**config.mk**
```make
export PLATFORM = ihp-sg13g2
export DESIGN_NAME = score_display_mux_flat
export DESIGN_NICKNAME = d
export VERILOG_FILES = /design/src/rtl/display_pkg.sv /design/src/rtl/score_display_mux_if.sv /design/src/rtl/seg7_encode.sv /design/src/rtl/score_display_mux.sv /design/src/flat_wrapper.sv
export SDC_FILE = /design/constraint.sdc
export NUM_CORES = 1
export LEC_CHECK = 0
export BUFFER_PORTS_ARGS = -buffer_cell sg13g2_buf_2
export CORE_MARGIN = 20
export CORE_UTILIZATION = 59
export CTS_CLUSTER_DIAMETER = 40
export DETAILED_ROUTE_END_ITERATION = 16
export GPL_ROUTABILITY_DRIVEN = 0
export PLACE_DENSITY = 0.82
export SYNTH_ARGS = -nofsm -noshare
export SYNTH_HDL_FRONTEND = slang
export SYNTH_HIERARCHICAL = 1
export SYNTH_SLANG_ARGS = --single-unit
```
**constraint.sdc**
```tcl
create_clock -name clock -period 2.3 [get_ports clock]
set_input_delay 0.46 -clock clock [delete_from_list [all_inputs] [get_ports clock]]
set_output_delay 0.46 -clock clock [all_outputs]
set_load 0.02 [all_outputs]
```
**src/rtl/display_pkg.sv**
```systemverilog
// Shared types and constants for the score display engine.
// Modes, FSM states, segment constants and the BCD add-3 helper.
package display_pkg;

  typedef enum logic [1:0] {
    MODE_DEC   = 2'd0,
    MODE_SPLIT = 2'd1,
    MODE_HEX   = 2'd2,
    MODE_OFF   = 2'd3
  } mode_t;

  typedef enum logic [2:0] {
    ST_IDLE,
    ST_LOAD,
    ST_SHIFT,
    ST_SPLIT_LOAD,
    ST_COMMIT
  } state_t;

  localparam logic [6:0] SEG_BLANK = 7'h7F;
  localparam logic [6:0] SEG_DASH  = 7'h3F;

  function automatic logic [3:0] add3(
    input logic [3:0] n
  );
    return (n >= 4'd5) ? n + 4'd3 : n;
  endfunction

endpackage

```
**src/rtl/score_display_mux_if.sv**
```systemverilog
// Value-select / display bus of the score display engine.
// master: drives values, select, mode, blank_en, update; slave: drives segments, busy, overflow.
interface score_display_mux_if #(
  parameter int NUM_CHANNELS = 4,
  parameter int VALUE_WIDTH  = 20,
  parameter int NUM_DIGITS   = 6,
  parameter int SEL_WIDTH    = 2
);

  logic [NUM_CHANNELS*VALUE_WIDTH-1:0] channel_values;
  logic [SEL_WIDTH-1:0]                channel_sel;
  logic [1:0]                          mode;
  logic                                blank_en;
  logic                                update;
  logic [NUM_DIGITS*7-1:0]             segments;
  logic                                busy;
  logic                                overflow;

  modport master (
    output channel_values,
    output channel_sel,
    output mode,
    output blank_en,
    output update,
    input  segments,
    input  busy,
    input  overflow
  );

  modport slave (
    input  channel_values,
    input  channel_sel,
    input  mode,
    input  blank_en,
    input  update,
    output segments,
    output busy,
    output overflow
  );

endinterface

```
**src/rtl/seg7_encode.sv**
```systemverilog
// Hex nibble to active-low seven-segment pattern {g,f,e,d,c,b,a}.
// Ports: nibble (4-bit in), seg (7-bit out).
module seg7_encode (
  input  logic [3:0] nibble,
  output logic [6:0] seg
);

  always_comb begin
    seg = 7'h7F;
    unique case (nibble)
      4'h0: seg = 7'h40;
      4'h1: seg = 7'h79;
      4'h2: seg = 7'h24;
      4'h3: seg = 7'h30;
      4'h4: seg = 7'h19;
      4'h5: seg = 7'h12;
      4'h6: seg = 7'h02;
      4'h7: seg = 7'h78;
      4'h8: seg = 7'h00;
      4'h9: seg = 7'h10;
      4'hA: seg = 7'h08;
      4'hB: seg = 7'h03;
      4'hC: seg = 7'h46;
      4'hD: seg = 7'h21;
      4'hE: seg = 7'h06;
      4'hF: seg = 7'h0E;
    endcase
  end

endmodule

```
**src/rtl/score_display_mux.sv**
```systemverilog
// Serial value-to-7-segment display engine (double-dabble BCD, split, hex, off).
// Ports: clock, reset_n (async low), bus (slave: values/sel/mode/blank_en/update in; segments/busy/overflow out).
module score_display_mux #(
  parameter int NUM_CHANNELS = 4,
  parameter int VALUE_WIDTH  = 20,
  parameter int NUM_DIGITS   = 6,
  parameter int SEL_WIDTH    = 2
) (
  input  logic                clock,
  input  logic                reset_n,
  score_display_mux_if.slave  bus
);

  import display_pkg::*;

  localparam int W  = VALUE_WIDTH;
  localparam int HW = W / 2;
  localparam int D  = NUM_DIGITS;
  localparam int HD = D / 2;
  localparam int BW = 4 * D;
  localparam int CW = $clog2(W + 1);

  state_t          state_q, state_d;
  logic [W-1:0]    sel_val;
  logic [W-1:0]    sh_val;
  mode_t           sh_mode;
  logic            sh_blank;
  logic            pend;
  logic [W-1:0]    sr;
  logic [BW-1:0]   bcd;
  logic [BW-1:0]   bcd_adj;
  logic [BW-1:0]   bcd_next;
  logic [4*HD-1:0] lo_bcd;
  logic            ovf_run;
  logic            ovf_lo;
  logic            phase_hi;
  logic            shift_out;
  logic [CW-1:0]   cnt;
  logic            sample;
  logic [D*7-1:0]  seg_q;
  logic            ovf_q;
  logic [BW-1:0]   nib;
  logic [D*7-1:0]  enc;
  logic [D*7-1:0]  seg_next;
  logic [D-1:0]    blank_d;
  logic [D-1:0]    dash_d;
  logic            ovf_next;
  logic            lead;

  // Out-of-range selects read as zero.
  always_comb begin
    sel_val = '0;
    for (int k = 0; k < NUM_CHANNELS; k++) begin
      if (bus.channel_sel == SEL_WIDTH'(k)) begin
        sel_val = bus.channel_values[k*W +: W];
      end
    end
  end

  always_ff @(posedge clock or negedge reset_n) begin
    if (!reset_n) state_q <= ST_IDLE;
    else          state_q <= state_d;
  end

  always_comb begin
    state_d = state_q;
    unique case (state_q)
      ST_IDLE:
        if (bus.update) state_d = ST_LOAD;
      ST_LOAD:
        if (sh_mode == MODE_HEX || sh_mode == MODE_OFF)
          state_d = ST_COMMIT;
        else
          state_d = ST_SHIFT;
      ST_SHIFT:
        if (cnt == CW'(1)) begin
          if (sh_mode == MODE_SPLIT && !phase_hi)
            state_d = ST_SPLIT_LOAD;
          else
            state_d = ST_COMMIT;
        end
      ST_SPLIT_LOAD:
        state_d = ST_SHIFT;
      ST_COMMIT:
        if (pend || bus.update) state_d = ST_LOAD;
        else                    state_d = ST_IDLE;
      default:
        state_d = ST_IDLE;
    endcase
  end

  assign sample = (state_q == ST_IDLE && bus.update) ||
                  (state_q == ST_COMMIT && (pend || bus.update));

  // One double-dabble step; in split mode only the low field is live,
  // so the bit leaving that field is the overflow and is masked off.
  always_comb begin
    for (int i = 0; i < D; i++) begin
      bcd_adj[4*i +: 4] = add3(bcd[4*i +: 4]);
    end
    bcd_next = {bcd_adj[BW-2:0], sr[W-1]};
    shift_out = bcd_adj[BW-1];
    if (sh_mode == MODE_SPLIT) begin
      shift_out = bcd_adj[4*HD-1];
      bcd_next[BW-1:4*HD] = '0;
    end
  end

  always_ff @(posedge clock or negedge reset_n) begin
    if (!reset_n) begin
      sh_val   <= '0;
      sh_mode  <= MODE_DEC;
      sh_blank <= 1'b0;
      pend     <= 1'b0;
      sr       <= '0;
      bcd      <= '0;
      lo_bcd   <= '0;
      ovf_run  <= 1'b0;
      ovf_lo   <= 1'b0;
      phase_hi <= 1'b0;
      cnt      <= '0;
      seg_q    <= {D{SEG_BLANK}};
      ovf_q    <= 1'b0;
    end else begin
      if (sample) begin
        sh_val   <= sel_val;
        sh_mode  <= mode_t'(bus.mode);
        sh_blank <= bus.blank_en;
      end
      if (state_q == ST_COMMIT)
        pend <= 1'b0;
      else if (state_q != ST_IDLE && bus.update)
        pend <= 1'b1;
      unique case (state_q)
        ST_LOAD: begin
          bcd      <= '0;
          ovf_run  <= 1'b0;
          phase_hi <= 1'b0;
          if (sh_mode == MODE_SPLIT) begin
            sr  <= {sh_val[HW-1:0], {(W-HW){1'b0}}};
            cnt <= CW'(HW);
          end else begin
            sr  <= sh_val;
            cnt <= CW'(W);
          end
        end
        ST_SHIFT: begin
          bcd     <= bcd_next;
          sr      <= sr << 1;
          ovf_run <= ovf_run | shift_out;
          cnt     <= cnt - CW'(1);
        end
        ST_SPLIT_LOAD: begin
          lo_bcd   <= bcd[4*HD-1:0];
          ovf_lo   <= ovf_run;
          bcd      <= '0;
          ovf_run  <= 1'b0;
          phase_hi <= 1'b1;
          sr       <= {sh_val[W-1:HW], {(W-HW){1'b0}}};
          cnt      <= CW'(HW);
        end
        ST_COMMIT: begin
          seg_q <= seg_next;
          ovf_q <= ovf_next;
        end
        default: ;
      endcase
    end
  end

  for (genvar g = 0; g < D; g++) begin : g_enc
    seg7_encode u_enc (
      .nibble (nib[4*g +: 4]),
      .seg    (enc[7*g +: 7])
    );
  end

  // Digit contents at commit: dashes beat blanking beat the encoder.
  always_comb begin
    nib      = bcd;
    ovf_next = 1'b0;
    dash_d   = '0;
    blank_d  = '0;
    lead     = 1'b1;
    seg_next = '0;
    unique case (sh_mode)
      MODE_DEC: begin
        ovf_next = ovf_run;
        dash_d   = {D{ovf_run}};
      end
      MODE_SPLIT: begin
        nib      = {bcd[4*HD-1:0], lo_bcd};
        ovf_next = ovf_run | ovf_lo;
        dash_d   = {{(D-HD){ovf_run}}, {HD{ovf_lo}}};
      end
      MODE_HEX: nib = BW'(sh_val);
      MODE_OFF: blank_d = '1;
    endcase
    if (sh_blank && (sh_mode == MODE_DEC || sh_mode == MODE_SPLIT)) begin
      for (int d = D - 1; d >= 0; d--) begin
        if (sh_mode == MODE_SPLIT && d == HD - 1) lead = 1'b1;
        if (nib[4*d +: 4] != 4'd0) lead = 1'b0;
        if (d != 0 && !(sh_mode == MODE_SPLIT && d == HD))
          blank_d[d] = lead;
      end
    end
    for (int d = 0; d < D; d++) begin
      if (dash_d[d])       seg_next[7*d +: 7] = SEG_DASH;
      else if (blank_d[d]) seg_next[7*d +: 7] = SEG_BLANK;
      else                 seg_next[7*d +: 7] = enc[7*d +: 7];
    end
  end

  assign bus.segments = seg_q;
  assign bus.overflow = ovf_q;
  assign bus.busy     = (state_q != ST_IDLE);

endmodule

```
**src/flat_wrapper.sv**
```systemverilog
// flat-port wrapper written by rule: the top's interface ports become plain ports
module score_display_mux_flat import display_pkg::*;
#(
  parameter int NUM_CHANNELS = 4,
  parameter int VALUE_WIDTH  = 20,
  parameter int NUM_DIGITS   = 6,
  parameter int SEL_WIDTH    = 2
)
  (clock, reset_n, bus_channel_values, bus_channel_sel, bus_mode, bus_blank_en, bus_update, bus_segments, bus_busy, bus_overflow);
  score_display_mux_if #(.NUM_CHANNELS(NUM_CHANNELS), .VALUE_WIDTH(VALUE_WIDTH), .NUM_DIGITS(NUM_DIGITS), .SEL_WIDTH(SEL_WIDTH)) bus_i ();
  input  logic clock;
  input  logic reset_n;
  input wire logic [$bits(bus_i.channel_values)-1:0] bus_channel_values;
  input wire logic [$bits(bus_i.channel_sel)-1:0] bus_channel_sel;
  input wire logic [$bits(bus_i.mode)-1:0] bus_mode;
  input wire logic [$bits(bus_i.blank_en)-1:0] bus_blank_en;
  input wire logic [$bits(bus_i.update)-1:0] bus_update;
  output wire logic [$bits(bus_i.segments)-1:0] bus_segments;
  output wire logic [$bits(bus_i.busy)-1:0] bus_busy;
  output wire logic [$bits(bus_i.overflow)-1:0] bus_overflow;
  assign bus_i.channel_values = bus_channel_values;
  assign bus_i.channel_sel = bus_channel_sel;
  assign bus_i.mode = bus_mode;
  assign bus_i.blank_en = bus_blank_en;
  assign bus_i.update = bus_update;
  assign bus_segments = bus_i.segments;
  assign bus_busy = bus_i.busy;
  assign bus_overflow = bus_i.overflow;
  score_display_mux #(.NUM_CHANNELS(NUM_CHANNELS), .VALUE_WIDTH(VALUE_WIDTH), .NUM_DIGITS(NUM_DIGITS), .SEL_WIDTH(SEL_WIDTH)) u_core (.clock(clock), .reset_n(reset_n), .bus(bus_i));
endmodule
```
**ihp-sg13g2_excerpts/config.mk**
```make
# From ihp-sg13g2/config.mk (excerpt)
# The design's config.mk overrides what is set with ?=.
export DONT_USE_CELLS += \
sg13g2_lgcp_1 \
sg13g2_sighold \
sg13g2_slgcp_1 \
sg13g2_dfrbp_2
export MIN_ROUTING_LAYER    ?= Metal2
export MAX_ROUTING_LAYER    ?= Metal5
```
**ihp-sg13g2_excerpts/tech.lef**
```lef
# From ihp-sg13g2/lef/sg13g2_tech.lef (excerpt)
LAYER Metal2
  TYPE ROUTING ;
  DIRECTION VERTICAL ;
  PITCH 0.48 ;
  WIDTH 0.20 ;
END Metal2
LAYER Metal3
  TYPE ROUTING ;
  DIRECTION HORIZONTAL ;
  PITCH 0.42 ;
  WIDTH 0.20 ;
END Metal3
LAYER Metal4
  TYPE ROUTING ;
  DIRECTION VERTICAL ;
  PITCH 0.48 ;
  WIDTH 0.20 ;
END Metal4
LAYER Metal5
  TYPE ROUTING ;
  DIRECTION HORIZONTAL ;
  PITCH 0.42 ;
  WIDTH 0.20 ;
END Metal5
# From ihp-sg13g2/lef/sg13g2_stdcell.lef (excerpt)
SITE CoreSite
  CLASS CORE ;
  SIZE 0.48 BY 3.78 ;
END CoreSite
```
**ihp-sg13g2_excerpts/setRC.tcl**
```tcl
# From ihp-sg13g2/setRC.tcl (excerpt)
# kohm/um and pF/um, for estimates until the routed wires are extracted.
set_layer_rc -layer Metal2 -resistance 2.53519E-03 -capacitance 1.69121E-04
set_layer_rc -layer Metal3 -resistance 1.54329E-03 -capacitance 1.82832E-04
set_layer_rc -layer Metal4 -resistance 6.31424E-04 -capacitance 1.66454E-04
set_layer_rc -layer Metal5 -resistance 6.84051E-04 -capacitance 8.57431E-05
set_wire_rc -signal -resistance 2.07259E-03 -capacitance 1.73072E-04
set_wire_rc -clock -resistance 2.48603E-03 -capacitance 1.44812E-04
```
**ihp-sg13g2_excerpts/cells.lib**
```liberty
/* An excerpt, not the whole library; the values are those that the flow read. Cells: for some kinds
   of gate, the type with the most total area after synthesis. Some cells of the worst setup path
   after layout are included. Some of that path's arcs have their delay table, in full. The other
   tables are samples, cut to their first index points. Other cells, attributes and tables are
   omitted. */
/* ihp-sg13g2/lib/sg13g2_stdcell_typ_1p20V_25C.lib */
library (sg13g2_stdcell_typ_1p20V_25C) {
  delay_model : table_lookup;
  capacitive_load_unit (1,pf);
  leakage_power_unit : "1pW";
  time_unit : "1ns";
  voltage_unit : "1V";
  nom_temperature : 25;
  nom_voltage : 1.2;
  operating_conditions (sg13g2_stdcell_typ_1p20V_25C) {
    process : 1;
    temperature : 25;
    voltage : 1.2;
  }
  power_lut_template (POWER_7x7ds1) {
    variable_1 : input_transition_time;
    variable_2 : total_output_net_capacitance;
  }
  lu_table_template (TIMING_DELAY_7x7ds1) {
    variable_1 : input_net_transition;
    variable_2 : total_output_net_capacitance;
  }
  power_lut_template (passive_POWER_7x1ds1) {
    variable_1 : input_transition_time;
  }
  cell (sg13g2_buf_1) {
    area : 7.2576;
    pin (X) {
      direction : "output";
      function : "A";
      max_capacitance : 0.3;
      timing () {
        related_pin : "A";
        timing_sense : positive_unate;
        timing_type : combinational;
        cell_fall (TIMING_DELAY_7x7ds1) {
          index_1 ("0.0186, 0.0966, 0.174, 0.3294, 0.6408, 1.263, 2.5074");
          index_2 ("0.001, 0.0234, 0.039, 0.0648, 0.108, 0.18, 0.3");
          values ( \
            "0.0526983, 0.107891, 0.142774, 0.200168, 0.296146, 0.455843, 0.722237", \
            "0.0854813, 0.142136, 0.177085, 0.234525, 0.330515, 0.491617, 0.756459", \
            "0.105421, 0.163464, 0.198522, 0.256115, 0.352066, 0.511884, 0.778005", \
            "0.132725, 0.194589, 0.229552, 0.287209, 0.383192, 0.54323, 0.809102", \
            "0.16867, 0.237272, 0.27227, 0.32979, 0.425438, 0.585066, 0.851331", \
            "0.212305, 0.292907, 0.329177, 0.387075, 0.482603, 0.641712, 0.908017", \
            "0.262584, 0.362418, 0.402889, 0.463657, 0.559591, 0.719389, 0.985341" \
          );
        }
      }
    }
    pin (A) {
      direction : "input";
      capacitance : 0.00226339;
    }
  }
  cell (sg13g2_dfrbpq_1) {
    area : 48.9888;
    cell_leakage_power : 510.516;
    pin (Q) {
      direction : "output";
      function : "IQ";
      max_capacitance : 0.3;
    }
    pin (CLK) {
      direction : "input";
      capacitance : 0.00276968;
      internal_power () {
        rise_power (passive_POWER_7x1ds1) {
          index_1 ("0.0186, 0.0966, 0.174");
          values ( \
            "0.0110468, 0.0106605, 0.0106869" \
          );
        }
      }
    }
    pin (D) {
      direction : "input";
      capacitance : 0.00141962;
    }
    pin (RESET_B) {
      direction : "input";
      capacitance : 0.00508666;
    }
    ff (IQ,IQN) {
      clear : "RESET_B'";
      clocked_on : "CLK";
      next_state : "D";
    }
  }
  cell (sg13g2_inv_1) {
    area : 5.4432;
    pin (Y) {
      direction : "output";
      function : "!(A)";
      max_capacitance : 0.3;
      timing () {
        related_pin : "A";
        timing_sense : negative_unate;
        timing_type : combinational;
        cell_fall (TIMING_DELAY_7x7ds1) {
          index_1 ("0.0186, 0.0966, 0.174, 0.3294, 0.6408, 1.263, 2.5074");
          index_2 ("0.001, 0.0234, 0.039, 0.0648, 0.108, 0.18, 0.3");
          values ( \
            "0.0198838, 0.0721482, 0.106608, 0.163526, 0.258838, 0.417664, 0.68239", \
            "0.0396842, 0.11785, 0.155482, 0.21366, 0.309006, 0.467732, 0.732414", \
            "0.0504068, 0.151895, 0.196172, 0.259858, 0.357974, 0.517016, 0.781368", \
            "0.0639681, 0.20284, 0.259958, 0.33725, 0.447722, 0.613551, 0.87889", \
            "0.0825663, 0.278092, 0.355484, 0.457674, 0.59548, 0.788178, 1.07181", \
            "0.10692, 0.382434, 0.493138, 0.633677, 0.820791, 1.06594, 1.40599", \
            "0.138582, 0.518518, 0.678865, 0.883179, 1.1421, 1.4823, 1.92415" \
          );
        }
      }
    }
    pin (A) {
      direction : "input";
      capacitance : 0.00286745;
    }
  }
  cell (sg13g2_mux2_1) {
    area : 18.144;
    cell_leakage_power : 246.339;
    pin (X) {
      direction : "output";
      function : "(!S*A0)+(S*A1)";
      max_capacitance : 0.3;
      internal_power () {
        related_pin : "S";
        rise_power (POWER_7x7ds1) {
          index_1 ("0.0186, 0.0966");
          index_2 ("0.001, 0.0234, 0.039");
          values ( \
            "0.00907677, 0.00945737, 0.00948487", \
            "0.00898543, 0.00934673, 0.00940513" \
          );
        }
      }
    }
    pin (A0) {
      direction : "input";
      capacitance : 0.00278055;
    }
    pin (A1) {
      direction : "input";
      capacitance : 0.00288461;
    }
    pin (S) {
      direction : "input";
      capacitance : 0.00505031;
    }
  }
  cell (sg13g2_nand2_1) {
    area : 7.2576;
    cell_leakage_power : 81.2456;
    pin (Y) {
      direction : "output";
      function : "!(A*B)";
      max_capacitance : 0.3;
    }
    pin (A) {
      direction : "input";
      capacitance : 0.00288593;
    }
    pin (B) {
      direction : "input";
      capacitance : 0.00297812;
    }
  }
  cell (sg13g2_nor2b_2) {
    area : 12.7008;
    pin (Y) {
      direction : "output";
      function : "!(A+!B_N)";
      max_capacitance : 0.6;
      timing () {
        related_pin : "A";
        timing_sense : negative_unate;
        timing_type : combinational;
        cell_rise (TIMING_DELAY_7x7ds1) {
          index_1 ("0.0186, 0.0966, 0.174, 0.3294, 0.6408, 1.263, 2.5074");
          index_2 ("0.001, 0.0468, 0.078, 0.1296, 0.216, 0.36, 0.6");
          values ( \
            "0.0307219, 0.166918, 0.257092, 0.405377, 0.653767, 1.06762, 1.75655", \
            "0.0513053, 0.202243, 0.292557, 0.441398, 0.690123, 1.10406, 1.79484", \
            "0.0617032, 0.235822, 0.327424, 0.476224, 0.724669, 1.13937, 1.82792", \
            "0.0761514, 0.293664, 0.394833, 0.548381, 0.797729, 1.21153, 1.90119", \
            "0.0947806, 0.380969, 0.505954, 0.681406, 0.944173, 1.36145, 2.05083", \
            "0.118572, 0.500238, 0.662401, 0.883606, 1.19224, 1.64553, 2.34493", \
            "0.148311, 0.654464, 0.874507, 1.16672, 1.56439, 2.11179, 2.89584" \
          );
        }
      }
    }
    pin (A) {
      direction : "input";
      capacitance : 0.00567165;
    }
    pin (B_N) {
      direction : "input";
      capacitance : 0.00268047;
    }
  }
  cell (sg13g2_o21ai_1) {
    area : 9.072;
    cell_leakage_power : 126.64;
    pin (Y) {
      direction : "output";
      function : "!((A1+A2)*B1)";
      max_capacitance : 0.3;
    }
    pin (A1) {
      direction : "input";
      capacitance : 0.00337155;
    }
    pin (A2) {
      direction : "input";
      capacitance : 0.0033406;
    }
    pin (B1) {
      direction : "input";
      capacitance : 0.00320963;
    }
  }
}
```
# Word-level counts from Yosys, hierarchy flattened
# Memory sizes are Yosys's and may differ from the RTL's.
# Cells that the tools add are included.
word_totals:
  ff_bits: 134
  mem_bits_ro: 672
  input_bits: 88
  word_cells: 124
  memories: 6
classes:
  addsub: 7
  n_lt_le_gt_ge: 6
  eq_ne: 13
  n_mux: 51
  bitwise: 2
  reduce_logical: 25
memory_table:
  columns: ["name", "words", "width", "rd", "rd_clocked_by_memory_dff", "write_ports", "line", "text"]
  rows:
  - ["(no name shown)", 16, 7, 1, 0, 0, "seg7_encode.sv:10", "unique case (nibble)"]
  - ["(no name shown)", 16, 7, 1, 0, 0, "seg7_encode.sv:10", null]
  - ["(no name shown)", 16, 7, 1, 0, 0, "seg7_encode.sv:10", null]
  - ["(no name shown)", 16, 7, 1, 0, 0, "seg7_encode.sv:10", null]
  - ["(no name shown)", 16, 7, 1, 0, 0, "seg7_encode.sv:10", null]
  - ["(no name shown)", 16, 7, 1, 0, 0, "seg7_encode.sv:10", null]
ops:
  columns: ["operator", "n"]
  rows:
  - ["2-to-1 mux 20 bit", 5]
  - ["one-hot mux 24 bit (2 select lines)", 2]
  - ["2-to-1 mux 7 bit", 12]
  - ["one-hot mux 20 bit (3 select lines)", 1]
  - ["adder 4 x 2 -> 4 bit (second input constant)", 6]
  - [">= comparator 4 x 3 -> 1 bit (second input constant)", 6]
  - ["2-to-1 mux 4 bit", 6]
  - ["nonzero test 4 bit", 5]
  - ["one-hot mux 3 bit (5 select lines)", 1]
  - ["one-hot mux 5 bit (3 select lines)", 1]
  - ["2-to-1 mux 12 bit", 1]
  - ["2-to-1 mux 3 bit", 4]
  - ["one-hot mux 6 bit (2 select lines)", 1]
  - ["2-to-1 mux 1 bit", 11]
  - ["2-to-1 mux 5 bit", 2]
  - ["== test 2 bit (second input constant)", 4]
  - ["== test 3 x 2 -> 1 bit (second input constant)", 2]
  - ["2-to-1 mux 6 bit", 1]
  - ["one-hot mux 1 bit (2 select lines)", 3]
  - ["nonzero test 2 bit", 3]
  - ["nonzero test 3 bit", 2]
  - ["== test 5 x 1 -> 1 bit (second input constant)", 1]
  - ["logical AND 1 bit", 5]
  - ["subtractor 5 x 1 -> 5 bit (second input constant)", 1]
  - ["12 further kinds", 18]

# Longest topological paths before layout
depth:
  depth_word: 12
  mapped_depth: 15
  depth_no_buf: 9

# Cells and area by module
# The synthesis kept the hierarchy.
modules_own_cells:
  columns: ["mod", "n_inst", "cells_each", "area_per_inst_um2", "seq_area_each_um2"]
  rows:
  - ["score_display_mux", 1, 816, 13822.1, 6564.5]
  - ["seg7_encode at u_core.g_enc[0].u_enc ...", 3, 38, 448.1, 0.0]
  - ["seg7_encode at u_core.g_enc[2].u_enc ...", 2, 39, 442.6, 0.0]
  - ["seg7_encode at u_core.g_enc[1].u_enc", 1, 34, 357.4, 0.0]

# Worst setup path before layout
# OpenSTA, ideal clock, no wires.
synth_path:
  path_kind: "register to register"
  start: "register u_core.sh_mode[1]"
  end: "register u_core.seg_q[6] (netlist: u_core/bus.segments[6])"
  setup_ps: 115
  t_arrival_ps: 1643
  path_slack_ps: 542
  path_stages_with_launch: 16
  period_less_slack_ps: 1758
  cell_sequence: "dfrbpq_1 -> buf_16 -> buf_8 -> buf_4 -> buf_4 -> buf_1 -> or2_1 -> o21ai_1 -> o21ai_1 -> buf_8 -> nor2b_1 -> a22oi_1 -> nand2_1 -> o21ai_1 -> o21ai_1 -> inv_1"
synth_via:
  elab_chain_cells: 5
  word_cells_on_any_way: 10
synth_rtl:
  columns: ["item", "line", "text"]
  rows:
  - ["start, declared", "score_display_mux.sv:26", "mode_t sh_mode;"]
  - ["start signal, assigned", "score_display_mux.sv:127", "sh_mode <= mode_t'(bus.mode);"]
  - ["== test 2 bit / == test 2 x 1 -> 1 bit (equally long branches)", "score_display_mux.sv:186", "unique case (sh_mode)"]
  - ["one-hot mux 24 bit (2 select lines) (*)", "score_display_mux.sv:186", null]
  - ["via u_core.nib[0]", "score_display_mux.sv:42", "logic [BW-1:0] nib;"]
  - ["memory read (16 x 7 bit) (*)", null, null]
  - ["via u_core.enc[6]", "score_display_mux.sv:43", "logic [D*7-1:0] enc;"]
  - ["2-to-1 mux 7 bit (*)", "score_display_mux.sv:209", "else if (blank_d[d]) seg_next[7*d +: 7] = SEG_BLANK;"]
  - ["2-to-1 mux 7 bit (*)", "score_display_mux.sv:208", "if (dash_d[d]) seg_next[7*d +: 7] = SEG_DASH;"]
  - ["end signal, assigned", "score_display_mux.sv:122", "seg_q <= {D{SEG_BLANK}};"]
  - ["end signal, assigned", "score_display_mux.sv:163", "seg_q <= seg_next;"]
  - ["end, declared", "score_display_mux.sv:40", "logic [D*7-1:0] seg_q;"]
# Mark *: on every way through the listed nets, which the timed path passes. The rest lies on a longest branch.
# A chain may end at the register's enable or synchronous reset.

# Worst setup path after layout
layout_path:
  start: "register u_core.sh_mode[1]"
  end: "register u_core.seg_q[41] (netlist: u_core/bus.segments[41])"
# The elaborated chain is that of the path after synthesis.

# Use of the excerpt's cells after synthesis
synth_cell_usage:
  columns: ["cell", "n", "total_area_um2"]
  rows:
  - ["dfrbpq_1", 134, 6564.5]
  - ["mux2_1", 82, 1487.8]
  - ["o21ai_1", 132, 1197.5]
  - ["nand2_1", 120, 870.9]
  - ["inv_1", 78, 424.6]
  - ["buf_1", 54, 391.9]
  - ["nor2b_2", 10, 127.0]
  - ["other types (29)", 432, 5344.8]
  - ["total", 1042, 16409.0]

# Worst setup path after layout, arc by arc
# With extracted wires. A load is pins plus wire; the timer also models wire resistance, so a delay can differ from the table's value at that load.
layout_path_start:
  path_kind: "register to register"
  launch_clk_at_ns: 0.3644
layout_arcs:
  columns: ["cell", "pins", "edges", "input_wire_delay_ns", "input_transition_ns", "fanout", "output_load_pF", "cell_delay_ns", "t_out_ns"]
  rows:
  - ["dfrbpq_1", "CLK to Q", "rise to rise", 0.0000, 0.0236, 6, 0.0282, 0.2371, 0.6015]
  - ["buf_1", "A to X", "rise to rise", 0.0002, 0.1199, 6, 0.0324, 0.1806, 0.7823]
  - ["buf_1", "A to X", "rise to rise", 0.0003, 0.1378, 7, 0.0392, 0.2044, 0.9871]
  - ["buf_1", "A to X", "rise to rise", 0.0008, 0.1651, 7, 0.0430, 0.2224, 1.2102]
  - ["mux2_1", "S to X", "rise to fall", 0.0010, 0.1804, 1, 0.0040, 0.2034, 1.4147]
  - ["a22oi_1", "B1 to Y", "fall to rise", 0.0000, 0.0402, 1, 0.0039, 0.0827, 1.4974]
  - ["inv_1", "A to Y", "rise to fall", 0.0000, 0.0757, 4, 0.0180, 0.0882, 1.5856]
  - ["buf_1", "A to X", "fall to fall", 0.0002, 0.0728, 7, 0.0486, 0.1876, 1.7734]
  - ["nor2b_2", "A to Y", "fall to rise", 0.0004, 0.1547, 4, 0.0209, 0.1321, 1.9059]
  - ["a22oi_1", "B2 to Y", "rise to fall", 0.0001, 0.1184, 1, 0.0049, 0.0844, 1.9904]
  - ["nand2_1", "B to Y", "fall to rise", 0.0000, 0.0715, 1, 0.0063, 0.0618, 2.0523]
  - ["nor2_1", "A to Y", "rise to fall", 0.0001, 0.0472, 1, 0.0035, 0.0413, 2.0936]
  - ["nor3_1", "C to Y", "fall to rise", 0.0000, 0.0291, 1, 0.0057, 0.1008, 2.1944]
  - ["a21oi_1", "B1 to Y", "rise to fall", 0.0001, 0.1126, 1, 0.0022, 0.0506, 2.2451]
layout_path_end:
  t_arrival_ns: 2.2452
  required_time_ns: 2.5374
  path_slack_ns: 0.2923

==> results.py <==
metrics = {
    "outcome": {
        "status": "finished, violations left",
        "violations": "max-fanout violations",
    },
    "clock_network": {
        "cts_tree": "done",
        "cts-root-buf": "buf_8",
        "hold_buffers": 0,
        "cts_num_sinks": 134,
        "clk_path_buf_depth": 3,
        "post_cts_resized": 0,
        "clock_latency_ns": 0.37,
        "numCtsBuffers": 49,
        "clk_pin_slew_worst_paths_ns": 0.02,
        "htreeDepth": 5,
        "cts_setup_buffers": 0,
    },
    "logic_synthesis": {
        "ys_warn_count": 10,
        "synthDominantCellAreaShare_pct": 40.01,
        "synth_top_cell_by_area": "dfrbpq_1",
        "synth_most_common_cell": "dfrbpq_1",
        "synth_area_per_cell_sq_um": 15.75,
        "ys_ff_latch": 134,
        "synth.distinct_cells": 36,
        "syn-cell-area_sq_um": 16410,
        "synth_commonest_cells": "dfrbpq_1 (134), o21ai_1 (132), nand2_1 (120), mux2_1 (82), inv_1 (78)",
        "syn_inst": 1042,
        "yosysSeqAreaShare_pct": 40.01,
        "synth_nets": 1130,
        "synth.area.top_cells": "dfrbpq_1 (40%), mux2_1 (9.1%), o21ai_1 (7.3%)",
        "ys.flop_type": "dfrbpq_1",
    },
    "timing": {
        "drv_slew": 0,
        "fin_hold_ws_ns": 0.2646,
        "skew_ns": 0.005901,
        "min_period_ns": 2.008,
        "worstMarginPinSlew_ns": 0.6801,
        "drv_fanout": 1,
        "fmax_mhz": 498.1,
        "fin_crit_sh_pct": 87.29,
        "fin_tns_setup_ns": 0,
        "relSlewSlack_pct": 72.88,
        "finalHoldViolations": 0,
        "rsz0062_at_grt": "no",
        "setup_viol": 0,
    },
    "hold_path": {
        "hp-class": "in2reg",
        "hp-start": "bus_blank_en",
    },
    "setup_path": {
        "worst-path-buf-inv": 5,
        "start_kind": "flip-flop",
        "arrival_ns": 2.25,
        "crit_fanout": 7,
        "path_cells": "buf_1 -> buf_1 -> buf_1 -> mux2_1 -> a22oi_1 -> inv_1 -> buf_1 -> nor2b_2 -> a22oi_1 -> nand2_1 -> nor2_1 -> nor3_1 -> a21oi_1",
        "cp.required_ns": 2.54,
        "timing.rr.start": "u_core/sh_mode[1]",
        "crit_path_start": "u_core/sh_mode[1]",
        "crit_top_cell": "buf_1",
        "max_stage_delay_ns": 0.24,
        "critPathKind": "reg2reg",
        "critical_path.top_delay_family": "buffers and inverters",
        "cpMaxStageDelayCell": "dfrbpq_1",
        "worstSetupEndpointType": "flip-flop",
    },
    "power_and_ir_drop": {
        "power_w": 0.01209,
        "power_frac_seq_pct": 39.6,
        "combPwrFrac_pct": 36.3,
        "power.internal_w": 0.008277,
        "vdd_ir_drop_max_uv": 10510,
        "p_per_area_nw_per_um2": 647.9,
        "swShare_pct": 31.52,
        "leakagePower_nw": 668.8,
        "power.switching_w": 0.003809,
        "clkPwrFrac_pct": 24.1,
    },
    "die": {
        "die_w_um": 206.8,
        "die_h_um": 206.8,
        "nWellTaps": 0,
        "dieArea_sq_um": 42760,
        "core_sq_um": 27070,
        "start_util_pct": 60.62,
        "num_rows": 43,
        "ioPinCount": 132,
    },
    "drt": {
        "wirelength_metal2_um": 16230,
        "wl_metal3_um": 14700,
        "ant_nets": 0,
        "drt_iter0_drc": 534,
        "drt-total-wl_um": 32490,
        "wl_per_cell_um": 26.06,
        "drc": 0,
        "firstDrtPassIters": 5,
        "vias_per_cell": 6.394,
        "via_count": 7973,
        "dr_wl_metal4_um": 1489,
    },
    "placement": {
        "post_dp_cell_area_sq_um": 17120,
        "io_buffers": 131,
        "dpl.hpwl_um": 24900,
    },
    "cells_and_area": {
        "nets": 1331,
        "antenna_cells": 0,
        "stdcell_area_sq_um": 18650,
        "area_growth_pct": 13.66,
        "drive_above_1_share_pct": 17.00,
    },
    "job": {
        "cap_violations": 0,
    },
    "global_route": {
        "grt_pass1_wl_um": 51080,
        "antenna_found_initial": 0,
        "gr-total-overflow": 0,
        "track_usage_pct": 10.22,
        "grt_max_degree": 17,
        "grt_pass1_vias": 7870,
    },
}
==> area by class of cell <==
class / count / area [sq um]
flip-flops and latches: 134 / 6565
clock inverters: 6 / 32.66
multi-input cells: 724 / 7987
fillers: 1237 / 8419
clock buffers: 49 / 1504
repair buffers: 252 / 2079
inverters: 82 / 486.3
==> logic make-up (layout without fill, tap and decap cells) <==
logic type | after synthesis | count (layout) | synth area share (%)
AOI/OAI and AO/OA | 255 | 255 | 15.26
muxes | 103 | 103 | 13.94
buffers and inverters | 184 | 389 | 11.33
xor gates and xnor gates | 6 | 6 | 0.5308
DFF | 134 | 134 | 40.01
and+or+nand+nor | 360 | 360 | 18.93
==> power groups by stage <==
stage / clock network, W / registers [W] / logic [W]
finish: 0.00291 / 0.00479 / 0.00439
CTS: 0.00292 / 0.00479 / 0.00438
floorplan: 0 / 0.00458 / 0.00375
global placement: 0 / 0.00478 / 0.00423
detailed placement: 0 / 0.00481 / 0.00433
global route: 0.00303 / 0.00486 / 0.00483
==> worst paths after layout <==
check	to	slack [ns]	cells after the start
worst max-delay path	u_core/bus.segments[41]	0.29	13
worst min-delay path	u_core/sh_blank	0.26	3
worst max register to register	u_core/bus.segments[41]	0.29	13
worst min register to register	u_core/bus.segments[39]	0.28	2
max in group asynchronous	u_core/sr[0]	1.37	4
min in group asynchronous	u_core/bus.segments[32]	0.47	2
==> worst reg2reg max path: stages, from the launching register on <==
cell,delay [ns]
dfrbpq_1,0.24
buf_1,0.18
buf_1,0.20
buf_1,0.22
mux2_1,0.20
a22oi_1,0.08
inv_1,0.09
buf_1,0.19
nor2b_2,0.13
a22oi_1,0.08
nand2_1,0.06
nor2_1,0.04
nor3_1,0.10
a21oi_1,0.05
==> flip-flops by register name, indices dropped and copies added (netlist names) <==
name and flops:
u_core/bus.overflow 1, u_core/sh_val 20, u_core/state_q 3, u_core/sr 20
u_core/pend 1, u_core/sh_mode 2, u_core/phase_hi 1, u_core/cnt 5
u_core/bus.segments 42, u_core/bcd 24, u_core/sh_blank 1, u_core/lo_bcd 12
u_core/ovf_run 1, u_core/ovf_lo 1
==> layout by cell type (no fill, tap or decap), types with 26 or more instances in the layout <==
cell type  instances
buf_8             33
nand2_1          120
dfrbpq_1         134
nor2_1            60
o21ai_1          132
buf_1            114
a22oi_1           60
buf_2            138
or2_1             26
a21oi_1           47
inv_1             84
nand3_1           39
mux2_1            82
nand2b_1          27
==> metrics by stage <==
step	cells	util, %	setup slack [ns]
finish	1247	68.90	0.2923
global route	1247	68.90	0.1830
CTS	1247	68.90	0.3269
detailed placement	1192	63.23	0.3520
global placement	1192	63.23	0.4693
floorplan	1042	-	0.5415
==> routing by layer <==
layer   up-vias  global-route usage [%]  share of wire [%]
Metal1     4128                       -                  -
Metal2     3584                   25.21                 50
Metal3      253                   16.38                 45
Metal4        8                  0.2729                4.6
Metal5        -                       0               0.22
Note: power is estimated with default switching activity, not from simulation.
